`config.mk`:
```
export PLATFORM = asap7
export DESIGN_NAME = eth_rx_frame_ctrl
export DESIGN_NICKNAME = d
export VERILOG_FILES = /design/src/rtl/eth_rx_frame_ctrl.sv
export SDC_FILE = /design/constraint.sdc
export NUM_CORES = 1
export LEC_CHECK = 0
export ABC_AREA = 1
export BUFFER_PORTS_ARGS = -buffer_cell BUFx2_ASAP7_75t_R
export CAP_MARGIN = 25
export CORE_ASPECT_RATIO = 0.6
export CORE_UTILIZATION = 53
export CORNER = BC
export CTS_CLUSTER_SIZE = 20
export DETAILED_ROUTE_END_ITERATION = 12
export PLACE_DENSITY = 0.81
export RECOVER_POWER = 25
export SYNTH_ARGS = -nofsm -noshare
export SYNTH_HDL_FRONTEND = slang
export SYNTH_SLANG_ARGS = --single-unit
```
`constraint.sdc`:
```
# times in ps, capacitances in fF
create_clock -name aclk -period 281 [get_ports aclk]
set_input_delay 14.05 -clock aclk [delete_from_list [all_inputs] [get_ports aclk]]
set_output_delay 14.05 -clock aclk [all_outputs]
set_load 1 [all_outputs]
```
`src/rtl/eth_rx_frame_ctrl.sv`:
```
// Ethernet RX frame sequencer: strips preamble/SFD, feeds the FCS checker,
// collects its CRC verdict and reports per-frame status and statistics.
module eth_rx_frame_ctrl #(
   parameter int unsigned PRE_MIN        = 6,
   parameter int unsigned PRE_MAX        = 7,
   parameter int unsigned MIN_LEN        = 64,
   parameter int unsigned MAX_LEN        = 1518,
   parameter int unsigned RESULT_TIMEOUT = 8
) (
   input  logic        aclk,
   input  logic        areset,
   input  logic [7:0]  rx_data,
   input  logic        rx_dv,
   output logic [7:0]  chk_data,
   output logic        chk_valid,
   output logic        chk_sfd_valid,
   input  logic        chk_crc_valid,
   input  logic        chk_crc_error,
   output logic        frame_done,
   output logic        frame_good,
   output logic [15:0] frame_len,
   output logic        err_crc,
   output logic        err_runt,
   output logic        err_giant,
   output logic        err_preamble,
   output logic        err_timeout,
   output logic        rx_overrun,
   output logic [15:0] stat_good_cnt,
   output logic [15:0] stat_bad_cnt
);

   localparam int unsigned LEN_W = 16;
   localparam int unsigned PRE_W = 4;
   localparam int unsigned TMR_W = $clog2(RESULT_TIMEOUT + 1);
   localparam logic [7:0]  PRE_BYTE = 8'h55;
   localparam logic [7:0]  SFD_BYTE = 8'hD5;

   typedef enum logic [2:0] {
      S_IDLE,
      S_PREAMBLE,
      S_DATA,
      S_WAIT_RESULT,
      S_COOLDOWN,
      S_DROP
   } state_t;

   state_t           state, state_d;
   logic             rx_dv_q;
   logic             rise;
   logic [PRE_W-1:0] pre_cnt, pre_cnt_d;
   logic [LEN_W-1:0] len_cnt, len_cnt_d;
   logic [TMR_W-1:0] tmr, tmr_d;
   logic             fwd;
   logic             report;
   logic             rep_crc, rep_runt, rep_giant, rep_pre, rep_tmo;
   logic             rep_any_err;
   logic [LEN_W-1:0] rep_len;
   logic             overrun;

   assign rise        = rx_dv & ~rx_dv_q;
   assign rep_any_err = rep_crc | rep_runt | rep_giant | rep_pre | rep_tmo;

   // Next-state, checker forwarding and report decode
   always_comb begin
      state_d   = state;
      pre_cnt_d = pre_cnt;
      len_cnt_d = len_cnt;
      tmr_d     = tmr;
      fwd       = 1'b0;
      report    = 1'b0;
      rep_crc   = 1'b0;
      rep_runt  = 1'b0;
      rep_giant = 1'b0;
      rep_pre   = 1'b0;
      rep_tmo   = 1'b0;
      rep_len   = len_cnt;
      overrun   = 1'b0;
      case (state)
         S_IDLE: begin
            if (rx_dv) begin
               // rx_dv already high without a rising edge means we joined mid-frame
               if (!rise) begin
                  state_d = S_DROP;
               end else if (rx_data == PRE_BYTE) begin
                  state_d   = S_PREAMBLE;
                  pre_cnt_d = PRE_W'(1);
               end else begin
                  state_d = S_DROP;
                  report  = 1'b1;
                  rep_pre = 1'b1;
                  rep_len = '0;
               end
            end
         end
         S_PREAMBLE: begin
            if (!rx_dv) begin
               state_d = S_IDLE;
               report  = 1'b1;
               rep_pre = 1'b1;
               rep_len = '0;
            end else if (rx_data == PRE_BYTE) begin
               if (pre_cnt != '1) pre_cnt_d = pre_cnt + 1'b1;
            end else if (rx_data == SFD_BYTE && pre_cnt >= PRE_W'(PRE_MIN)
                         && pre_cnt <= PRE_W'(PRE_MAX)) begin
               state_d   = S_DATA;
               len_cnt_d = '0;
            end else begin
               state_d = S_DROP;
               report  = 1'b1;
               rep_pre = 1'b1;
               rep_len = '0;
            end
         end
         S_DATA: begin
            if (rx_dv) begin
               fwd = 1'b1;
               if (len_cnt != '1) len_cnt_d = len_cnt + 1'b1;
            end else if (len_cnt == '0) begin
               state_d  = S_IDLE;
               report   = 1'b1;
               rep_runt = 1'b1;
            end else begin
               state_d = S_WAIT_RESULT;
               tmr_d   = '0;
            end
         end
         S_WAIT_RESULT: begin
            overrun = rise;
            if (chk_crc_valid || chk_crc_error) begin
               state_d   = S_COOLDOWN;
               report    = 1'b1;
               rep_crc   = chk_crc_error;
               rep_runt  = (len_cnt < LEN_W'(MIN_LEN));
               rep_giant = (len_cnt > LEN_W'(MAX_LEN));
            end else if (tmr == TMR_W'(RESULT_TIMEOUT - 1)) begin
               state_d = S_COOLDOWN;
               report  = 1'b1;
               rep_tmo = 1'b1;
            end else begin
               tmr_d = tmr + 1'b1;
            end
         end
         S_COOLDOWN: begin
            overrun = rise;
            // a frame that started while busy is skipped to its end
            state_d = rx_dv ? S_DROP : S_IDLE;
         end
         S_DROP: begin
            if (!rx_dv) state_d = S_IDLE;
         end
         default: state_d = S_IDLE;
      endcase
   end

   // State, counters and registered outputs
   always_ff @(posedge aclk) begin
      if (areset) begin
         state         <= S_IDLE;
         rx_dv_q       <= 1'b1;
         pre_cnt       <= '0;
         len_cnt       <= '0;
         tmr           <= '0;
         chk_data      <= '0;
         chk_valid     <= 1'b0;
         chk_sfd_valid <= 1'b0;
         frame_done    <= 1'b0;
         frame_good    <= 1'b0;
         frame_len     <= '0;
         err_crc       <= 1'b0;
         err_runt      <= 1'b0;
         err_giant     <= 1'b0;
         err_preamble  <= 1'b0;
         err_timeout   <= 1'b0;
         rx_overrun    <= 1'b0;
         stat_good_cnt <= '0;
         stat_bad_cnt  <= '0;
      end else begin
         state         <= state_d;
         rx_dv_q       <= rx_dv;
         pre_cnt       <= pre_cnt_d;
         len_cnt       <= len_cnt_d;
         tmr           <= tmr_d;
         chk_valid     <= fwd;
         chk_sfd_valid <= fwd && (len_cnt == '0);
         if (fwd) chk_data <= rx_data;
         frame_done    <= report;
         rx_overrun    <= overrun;
         if (report) begin
            frame_good   <= ~rep_any_err;
            frame_len    <= rep_len;
            err_crc      <= rep_crc;
            err_runt     <= rep_runt;
            err_giant    <= rep_giant;
            err_preamble <= rep_pre;
            err_timeout  <= rep_tmo;
            if (rep_any_err) begin
               if (stat_bad_cnt != '1) stat_bad_cnt <= stat_bad_cnt + 1'b1;
            end else begin
               if (stat_good_cnt != '1) stat_good_cnt <= stat_good_cnt + 1'b1;
            end
         end
      end
   end

   a_sfd_in_valid : assert property (@(posedge aclk) disable iff (areset)
      chk_sfd_valid |-> chk_valid);
   a_good_no_err : assert property (@(posedge aclk) disable iff (areset)
      frame_good |-> !(err_crc | err_runt | err_giant | err_preamble | err_timeout));

endmodule

```
* After elaboration in Yosys (flattened, before gate mapping)
Cells that the tools add are included.
Word-level totals: memories kept 0, word-level logic and storage cells 142, RAM bits 0, bits in read-only memories 0, latch bits 0, output and inout port bits 66, bits of input ports 13, bits in registers 94
Cells by class: $lt $le $gt $ge 4, reduce and logical (&&, ||, !) cells 17, shift operators 0, multipliers 0, div/mod/pow operators 0, equal/unequal tests 29, add/sub/neg operators 5, bitwise gates (word level) 8, multiplexer cells 60
Operator list (count):
- 2-to-1 mux 16 bit | 11
- one-hot mux 16 bit (2 select lines) | 2
- adder 16 x 1 -> 16 bit (second input constant) | 3
- != test 16 bit (second input constant) | 3
- 2-to-1 mux 4 bit | 10
- 2-to-1 mux 3 bit | 11
- != test 2 bit (second input constant) | 15
- 2-to-1 mux 1 bit | 19
- one-hot mux 3 bit (6 select lines) | 1
- > comparator 16 x 11 -> 1 bit (second input constant) | 1
- zero test 16 bit | 1
- less-than comparator 16 x 7 -> 1 bit (second input constant) | 1
- one-hot mux 4 bit (2 select lines) | 2
- AND reduction 5 bit | 2
- adder 4 x 1 -> 4 bit (second input constant) | 2
- equality test 8 x 7 -> 1 bit (second input constant) | 1
- equality test 8 bit (second input constant) | 1
- AND reduction 7 bit | 1
- equality test 3 x 2 -> 1 bit (second input constant) | 2
- equality test 3 bit (second input constant) | 2
- != test 3 bit (second input constant) | 2
- AND reduction 3 bit | 2
- AND reduction 6 bit | 1
- nonzero test 2 bit | 3
- other kinds (15) | 24

* Logic depth before layout (Yosys ltp)
Gate-level depths: netlist of run 1.
word-level depth 11, mapped depth 13, gate-level depth less buffers 11

* Worst setup path before layout of run 1
OpenSTA, ideal clock, no wires.
kind flip-flop to flip-flop, start point register stat_bad_cnt[0], end point register stat_bad_cnt[8], cell stages (with the launch flop) 12, path buffers 1, setup slack 39.6 ps, arrival 229.8 ps, clock period less this slack 241.4 ps, required time 269.4 ps, setup time 11.6 ps, cell sequence DFFHQNx1 NOR2x2 NAND2x1 NOR2x1 AND2x2 NAND2x2 NOR2x1 NAND3x1 OAI21x1 BUFx6f NAND2x1 AOI21x1
On the way: cells in the longest elaborated chain, start to end 2, elaborated cells between the ends (all ways) 3, those cells by class 1 x add/sub; 1 x eq/ne; 1 x reduce/logical
Ends and longest elaborated chain:
- start, declared | RTL line 29 | output logic [15:0] stat_bad_cnt
- start signal, assigned | RTL line 197 | if (stat_bad_cnt != '1) stat_bad_cnt <= stat_bad_cnt + 1'b1;
- branches (longest 2 deep; another with adder 16 x 1 -> 16 bit)
Several ways; the timed one is not identified. A chain may end at the register's enable or synchronous reset.

* Final worst setup path of run 1
start point register len_cnt[8], end point register stat_good_cnt[8]
On the way: cells in the longest elaborated chain, start to end 10, elaborated cells between the ends (all ways) 16, those cells by class 2 x order compare; 7 x mux; 5 x bitwise; 2 x reduce/logical
Ends and longest elaborated chain:
- start, declared | RTL line 51 | logic [LEN_W-1:0] len_cnt, len_cnt_d;
- start signal, assigned | RTL line 181 | len_cnt <= len_cnt_d;
- branches (longest 9 deep; another with less-than comparator 16 x 7 -> 1 bit)
- AND reduction 3 bit (no line) (*)
- end signal, assigned | RTL line 199 | if (stat_good_cnt != '1) stat_good_cnt <= stat_good_cnt + 1'b1;
- end, declared | RTL line 28 | output logic [15:0] stat_good_cnt,
Every way passes the cells marked *.

==> results of run 1 <==
==> worst min-delay path, cell delays in order <==
cell	delay [ps]
BUFx2	11
BUFx2	14
OA21x2	16
OA21x2	11
==> layer usage <==
layer	global-route usage, %	vias to the layer above	wire (µm)
M1	-	2447	-
M2	23.5	3229	696
M7	0	-	0
M5	2.08	0	42
M6	0	0	0
M4	4.09	54	212
M3	17.5	402	734
==> power by group through the flow <==
stage / Sequential (mW) / Combinational (mW) / Clock, mW
after global placement: 0.682 / 0.814 / 0
final: 0.661 / 0.833 / 0.352
after detailed placement: 0.683 / 0.824 / 0
after floorplan: 0.681 / 0.700 / 0
after global routing: 0.665 / 0.867 / 0.369
after CTS: 0.662 / 0.831 / 0.354
==> cells by family (layout without fill, tap and decap cells) <==
logic type	after synthesis	in the layout	synth area share [%]
compound gates	176	176	22.7
xor+xnor	23	23	4.39
buf+inv	146	247	8.95
flops	94	94	32.6
simple gates	276	276	31.3
==> cells in the mapped netlist <==
library cell / n
INVx1: 112
DFFHQNx1: 94
NAND2x1: 93
NOR2x1: 92
AOI21x1: 53
OA21x2: 49
OAI21x1: 33
AO21x1: 29
AND2x2: 27
AND3x1: 23
XOR2x2: 23
BUFx2: 16
NAND3x1: 14
INVx2: 9
OA211x2: 8
BUFx3: 6
NAND2x2: 5
NOR3x1: 5
NOR2x2: 4
OR4x1: 4
AND4x1: 2
AOI211x1: 2
BUFx6f: 2
OR3x1: 2
OR5x1: 2
AND3x2: 1
AND3x4: 1
AO32x1: 1
AOI22x1: 1
BUFx4f: 1
OR2x2: 1
==> layout make-up <==
class	count	area, µm²
Multi-Input combinational cell	475	49.1
Clock buffer	13	1.82
Inverter	121	5.42
Sequential cell	94	27.4
Timing Repair Buffer	110	8.30
Clock inverter	3	0.248
Fill cell	810	58.7
Tap cell	70	2.04
==> per-stage QoR <==
step,instance area [µm²],util [%],std cells
2_1_floorplan,84.1,-,715
3_3_place_gp,91.4,59.7,857
3_5_place_dp,91.4,59.7,857
4_1_cts,94.4,61.6,886
5_1_grt,94.4,61.6,886
6_report,94.4,61.6,886
==> repair_timing <==
item / in CTS / in global routing
hold buffers: 13 / 0
hold endpoints to repair: 16 / 0
gates resized for setup: 0 / 0
==> flip-flops by register name, summed over array words and instances (netlist names), 3 cells and up <==
name,cells
frame_len,16
len_cnt,16
stat_bad_cnt,16
stat_good_cnt,16
chk_data,8
pre_cnt,4
tmr,4
state,3
==> worst min-delay path by stage <==
stage / end / from / cells after the start / slack, ps
6_report: chk_data[0] / rx_data[0] / 4 / 4
5_1_grt: chk_data[4] / rx_data[4] / 4 / 2
4_1_cts: chk_data[3] / rx_data[3] / 4 / 2
3_5_place_dp: stat_good_cnt[15] / stat_good_cnt[15] / 1 / 37
3_3_place_gp: stat_good_cnt[15] / stat_good_cnt[15] / 1 / 36
2_1_floorplan: chk_data[7] / rx_data[7] / 2 / 30
==> impl_metrics.json, run 1 <==
{
  "internal-power_mw": 1.10,
  "cp-endpoint": "stat_good_cnt[8]",
  "fp-row-count": 35,
  "grt_setup_unrepaired": "false",
  "cts_max_level": 3,
  "crit_arrival_ps": 310,
  "gp_congestion": 0.607,
  "critPathMaxFanout": 13,
  "hold_slack_ps": 3.61,
  "finalHoldViolations": 0,
  "synth_warnings": 1,
  "syn-cell-area_um2": 84.1,
  "area_delta_synth_final_pct": 12.3,
  "grt_usage_pct": 9.65,
  "r2r_cells": 11,
  "cp.depth": 11,
  "cts_tree": "done",
  "power_density_mw_per_mm2": 19600,
  "yosysTopAreaCell": "DFFHQNx1",
  "die_w_um": 18.3,
  "cp_slowest_cell": "DFFHQNx1",
  "total_power_mw": 1.85,
  "cts_buffers": 9,
  "p_sw_mw": 0.743,
  "finalWirelength_um": 1690,
  "clockBufferDepth": 2,
  "drt_iter0_drc": 81,
  "nets": 824,
  "yosysSeqAreaShare_pct": 32.6,
  "cp-startpoint": "len_cnt[8]",
  "grt_pass1_wl_um": 2720,
  "coreArea_um2": 153,
  "seqPwrFrac_pct": 35.8,
  "p_leak_nw": 60.7,
  "synth_top_area_share_pct": 32.6,
  "fmax_mhz": 3670,
  "die_y_um": 11.8,
  "pre_cts_slack_ps": 16.9,
  "drv_cap": 0,
  "p_sw_share_pct": 40.3,
  "fin_setup_tns_ps": 0,
  "path_clk_slew_ps": 22,
  "synth_cell_types": 31,
  "cpMostUsedCell": "NAND2x1",
  "cp_data_required_time_ps": 319,
  "final_common_cell": "INVx1",
  "r2r-end": "stat_good_cnt[8]",
  "vias_per_cell": 6.92,
  "period_needed_ps": 272,
  "ir_drop_uv": 6590,
  "gr-total-overflow": 0,
  "hp-class": "in -> reg",
  "grt_pass1_vias": 5709,
  "drive_above_1_share_pct": 31.1,
  "ys_seq_elements": 94,
  "synth_nets": 728,
  "path_class": "reg -> reg",
  "slew_headroom_pct": 68.3,
  "status": "complete, no violations",
  "routedWlPerCell_um": 1.90,
  "worst_slew_pin_slew_ps": 101,
  "crit_family": "simple AND/OR/NAND/NOR gates",
  "dr.pass1.iters": 4,
  "grt_max_degree": 28,
  "root_buffer": "BUFx4",
  "fin_worst_skew_ps": 4.21,
  "synth.avg_cell_area_um2": 0.118,
  "worst_slack_ps": 8.84,
  "synth.area.top_cells": "DFFHQNx1 33%, NAND2x1 9.7%, NOR2x1 9.6%",
  "final_cell_mix": "112 x INVx1, 94 x DFFHQNx1, 93 x NAND2x1",
  "slew_viol_final": 0,
  "diodes": 0,
  "clk_latency_ps": 50,
  "numPortBuffers": 78,
  "netlist_instances": 715,
  "max_stage_delay_ps": 58,
  "worstReg2RegStart": "len_cnt[8]",
  "drc": 0,
  "num_vias": 6132,
  "endpoint_kind": "register",
  "cts_sinks": 94,
  "final.period_utilization_pct": 96.9,
  "die_area_um2": 215,
  "worst-path-buf-inv": 0,
  "postCtsSetupRepairBufs": 0,
  "clock_power_share_pct": 19.1,
  "path_cells": "NAND2x1 -> NOR2x1 -> NAND2x2 -> NOR2x1 -> NAND2x1 -> OAI21x1 -> NOR2x2 -> NAND2x2 -> NOR2x2 -> NAND2x1 -> AOI21x1",
  "start_kind": "register",
  "reg2reg_slack_ps": 9,
  "setup_viol_count_final": 0,
  "ant_nets": 0,
  "start_util_pct": 54.9,
  "combPwrFrac_pct": 45.1,
  "dp_hpwl_um": 1320,
  "pin_count": 79
}
Power figures use the tool's default switching activity.
==> run 2: changes to the inputs <==
Settings changed: CORE_UTILIZATION 53 to 55, HOLD_SLACK_MARGIN set to 3.0, PLACE_DENSITY 0.81 to 0.84.
==> run 2 against run 1 <==
Net effect: setup slack better by 9.5 ps; clock power is 24% higher; count of clock-buffer cells in the layout unchanged; sequential share of layout area decreased by 0.30 points; via count shrank 1.3%; die area down 3.1%; register-to-register slack better by 9.5 ps; first-iteration DRC count shrank 11%; wire length is 2.7% lower; sequential power about the same; final area up 1.1%; final cell count is 0.34% higher; critical endpoint is now stat_good_cnt[9].
==> impl_metrics.json, run 2 (synthesis gave the netlist of run 1 again) <==
{
  "status": "complete, no violations",
  "final_cells": 889,
  "gr-total-overflow": 0,
  "cp_data_required_time_ps": 329,
  "p_leak_nw": 61.3,
  "die_y_um": 11.6,
  "total_power_mw": 1.93,
  "finalHoldViolations": 0,
  "max_stage_delay_ps": 57,
  "cts_sinks": 94,
  "ant_nets": 0,
  "final_cell_mix": "114 x INVx1, 98 x BUFx2, 94 x DFFHQNx1",
  "path_clk_slew_ps": 20,
  "dp_cells": 854,
  "fillers": 763,
  "crit_arrival_ps": 311,
  "nets": 827,
  "period_needed_ps": 263,
  "coreArea_um2": 151,
  "hp-class": "in -> reg",
  "clk_latency_ps": 51,
  "path_class": "reg -> reg",
  "slew_headroom_pct": 68.6,
  "finalWirelength_um": 1640,
  "clockBufferDepth": 2,
  "worst-path-buf-inv": 1,
  "drive_above_1_share_pct": 31.1,
  "post_dp_cell_area_um2": 91.1,
  "ir_drop_uv": 8120,
  "routedWlPerCell_um": 1.84,
  "slew_viol_final": 0,
  "setup_viol_count_final": 0,
  "cpMostUsedCell": "NAND2x2",
  "dr.pass1.iters": 4,
  "hold_buffers": 19,
  "cp_slowest_cell": "DFFHQNx1",
  "final_common_cell": "INVx1",
  "fmax_mhz": 3810,
  "vias_per_cell": 6.81,
  "endpoint_kind": "register",
  "drt_iter0_drc": 72,
  "grt_pass1_vias": 5627,
  "drv_cap": 0,
  "grt_usage_pct": 9.79,
  "cts_max_level": 3,
  "area_delta_synth_final_pct": 13.4,
  "drc": 0,
  "start_util_pct": 55.8,
  "path_cells": "AND2x2 -> AND3x2 -> INVx1 -> OAI21x1 -> NAND2x2 -> NAND2x2 -> NOR2x2 -> NAND2x1 -> AOI21x1",
  "num_vias": 6053,
  "critPathMaxFanout": 13,
  "finish.instance_area_um2": 95.4,
  "crit_family": "simple AND/OR/NAND/NOR gates",
  "cts_resized": 0,
  "root_buffer": "BUFx4",
  "hold_slack_ps": 4.75,
  "grt_max_degree": 26,
  "worst_slew_pin_slew_ps": 100,
  "die_area_um2": 208,
  "pin_count": 79,
  "fin_setup_tns_ps": 0,
  "fin_worst_skew_ps": 5.30,
  "gp_congestion": 0.579,
  "die_w_um": 18.0,
  "cts_tree": "done",
  "start_kind": "register",
  "fp-row-count": 35,
  "postCtsSetupRepairBufs": 0,
  "diodes": 0,
  "grt_setup_unrepaired": "false",
  "grt_pass1_wl_um": 2680,
  "cts_buffers": 9,
  "dp_hpwl_um": 1290,
  "final.period_utilization_pct": 93.5,
  "power_density_mw_per_mm2": 20200,
  "numPortBuffers": 78
}
## run 2: layout make-up
cell class	instances	area (µm²)	area share, %
multi-input combinational	475	49.1	51.5
sequential	94	27.4	28.7
timing repair buffer	113	8.46	8.87
inverter	121	5.39	5.66
clock buffer	13	2.46	2.58
tap	70	2.04	2.14
clock inverter	3	0.467	0.489
## run 2: power by group
part | leakage [nW] | switching (mW) | internal [mW] | total [mW]
clock | 2.47 | 0.189 | 0.249 | 0.438
combinational | 43.4 | 0.513 | 0.317 | 0.831
sequential | 15.4 | 0.0482 | 0.613 | 0.661
## run 2: routing by layer
| layer | routed length [µm] | GRT usage (%) | up-vias |
|---|---|---|---|
| M2 | 683 | 24.9 | 3149 |
| M1 | - | - | 2453 |
| M7 | 0 | 0 | - |
| M4 | 202 | 3.38 | 57 |
| M3 | 720 | 17.9 | 394 |
| M5 | 33 | 1.72 | 0 |
| M6 | 0 | 0 | 0 |
## run 2: worst register-to-register path, stage delays in order, from the launching register on
cell      delay, ps
DFFHQNx1         57
AND2x2           26
AND3x2           27
INVx1            12
OAI21x1          23
NAND2x2          15
NAND2x2          31
NOR2x2           42
NAND2x1          20
AOI21x1           9
## run 2: metrics by stage
step	setup WS (ps)	utilization, %
2_1_floorplan	39.6	-
3_3_place_gp	21.5	60.5
3_5_place_dp	16.3	60.5
4_1_cts	21.6	63.4
5_1_grt	10.7	63.4
6_report	18.3	63.4
## run 2: final timing paths
check / from / to / slack, ps / cells after the start
setup / recovery: state[1] / stat_good_cnt[9] / 18 / 9
hold / removal: areset / chk_valid / 5 / 3
setup reg to reg: state[1] / stat_good_cnt[9] / 18 / 9
hold reg to reg: stat_good_cnt[15] / stat_good_cnt[15] / 37 / 1
==> run 3: changes to the inputs <==
Settings changed: RECOVER_POWER 25 to not set.
==> run 3 against run 2 <==
Net effect: fmax about the same; core utilization barely moved; worst hold slack barely moved; global-route usage did not move; die area unchanged; largest power group unchanged; count of clock-buffer cells in the layout did not move; setup slack is essentially flat; non-clock buffer count is the same; final area about the same.
==> impl_metrics.json, run 3 (synthesis gave the netlist of run 1 again) <==
{
  "status": "complete, no violations",
  "cpMostUsedCell": "NAND2x2",
  "endpoint_kind": "register",
  "num_vias": 6056,
  "area_delta_synth_final_pct": 13.5,
  "cts_max_level": 3,
  "final.period_utilization_pct": 93.5,
  "drc": 0,
  "clockBufferDepth": 2,
  "die_y_um": 11.6,
  "grt_pass1_vias": 5627,
  "start_kind": "register",
  "drt_iter0_drc": 72,
  "root_buffer": "BUFx4",
  "critPathMaxFanout": 13,
  "hp-class": "in -> reg",
  "grt_use_m3_pct": 17.9,
  "pin_count": 79,
  "busiest_layer": "M2",
  "power_density_mw_per_mm2": 20200,
  "ir_drop_uv": 8120,
  "use_m4_pct": 3.38,
  "fp-row-count": 35,
  "fin_setup_tns_ps": 0,
  "cts_buffers": 9,
  "worst_slew_pin_slew_ps": 85.6,
  "grt_max_degree": 26,
  "numPortBuffers": 78,
  "diodes": 0,
  "die_w_um": 18.0,
  "dr.pass1.iters": 4,
  "finalHoldViolations": 0,
  "fmax_mhz": 3810,
  "period_needed_ps": 263,
  "postCtsSetupRepairBufs": 0,
  "routedWlPerCell_um": 1.84,
  "fin_worst_skew_ps": 5.30,
  "max_stage_delay_ps": 57,
  "gp_congestion": 0.579,
  "final_common_cell": "INVx1",
  "start_util_pct": 55.8,
  "drv_cap": 0,
  "setup_viol_count_final": 0,
  "path_clk_slew_ps": 20,
  "final_cell_mix": "112 x INVx1, 97 x BUFx2, 94 x DFFHQNx1",
  "coreArea_um2": 151,
  "grt_usage_pct": 9.79,
  "p_leak_nw": 61.4,
  "finalWirelength_um": 1640,
  "cts_tree": "done",
  "grt_setup_unrepaired": "false",
  "ant_nets": 0,
  "crit_arrival_ps": 311,
  "cp_data_required_time_ps": 329,
  "grt_use_m2_pct": 24.9,
  "cp_slowest_cell": "DFFHQNx1",
  "slew_viol_final": 0,
  "clk_latency_ps": 51,
  "path_cells": "AND2x2 -> AND3x2 -> INVx1 -> OAI21x1 -> NAND2x2 -> NAND2x2 -> NOR2x2 -> NAND2x1 -> AOI21x1",
  "drive_above_1_share_pct": 31.4,
  "grt_pass1_wl_um": 2680,
  "die_area_um2": 208,
  "slew_headroom_pct": 73.3,
  "total_power_mw": 1.93,
  "nets": 827,
  "dp_hpwl_um": 1290,
  "path_class": "reg -> reg",
  "vias_per_cell": 6.81,
  "gr-total-overflow": 0,
  "cts_sinks": 94
}
run 3: cell types whose count changed in the layout (fill, tap and decap cells not counted):
cell,delta
INVx1,-2
INVx2,+2
BUFx3,+1
BUFx2,-1
run 3: layer usage:
layer | wire (µm) | part of all wire [%] | vias to the layer above
M1 | - | - | 2453
M2 | 684 | 42 | 3154
M3 | 720 | 44 | 392
M4 | 201 | 12 | 57
M5 | 33 | 2.0 | 0
M6 | 0 | 0 | 0
M7 | 0 | 0 | -
run 3: path summary, 6_finish.rpt:
path              slack, ps  cells after the start               from           endpoint
setup / recovery         18                      9           state[1]   stat_good_cnt[9]
hold / removal            5                      3             areset          chk_valid
setup reg to reg         18                      9           state[1]   stat_good_cnt[9]
hold reg to reg          37                      1  stat_good_cnt[15]  stat_good_cnt[15]
run 3: layout make-up:
type / count / area (µm²)
Fill cell: 762 / 55.1
Multi-Input combinational cell: 475 / 49.1
Sequential cell: 94 / 27.4
Timing Repair Buffer: 113 / 8.47
Inverter: 121 / 5.42
Clock buffer: 13 / 2.46
Tap cell: 70 / 2.04
Clock inverter: 3 / 0.467
run 3: repair_timing:
action	in CTS	in global routing
endpoints found under the hold margin	20	0
hold buffers	19	0
gates resized for setup	0	0
setup endpoints to repair	0	0
run 3: critical path: cells and delay by family, from the launching register on:
kind / cells / cell delay [ps]
and+or+nand+nor: 6 / 154
AOI/OAI and AO/OA: 2 / 32
DFF: 1 / 57
buffers and inverters: 1 / 12
run 3: stage by stage:
stage	hold slack (ps)	instances	worst slack [ps]	utilization [%]	instance area [µm²]
floorplan	29.5	715	39.6	-	84.1
global placement	36.3	854	21.5	60.5	91.1
detailed placement	36.8	854	16.3	60.5	91.1
CTS	3.71	889	21.6	63.4	95.4
global route	4.57	889	10.7	63.4	95.4
finish	4.71	889	18.3	63.4	95.4
run 3: where the power goes:
group	internal (mW)	switching, mW	leakage [nW]
clock network	0.249	0.189	2.47
logic	0.317	0.513	43.5
registers	0.613	0.0482	15.4
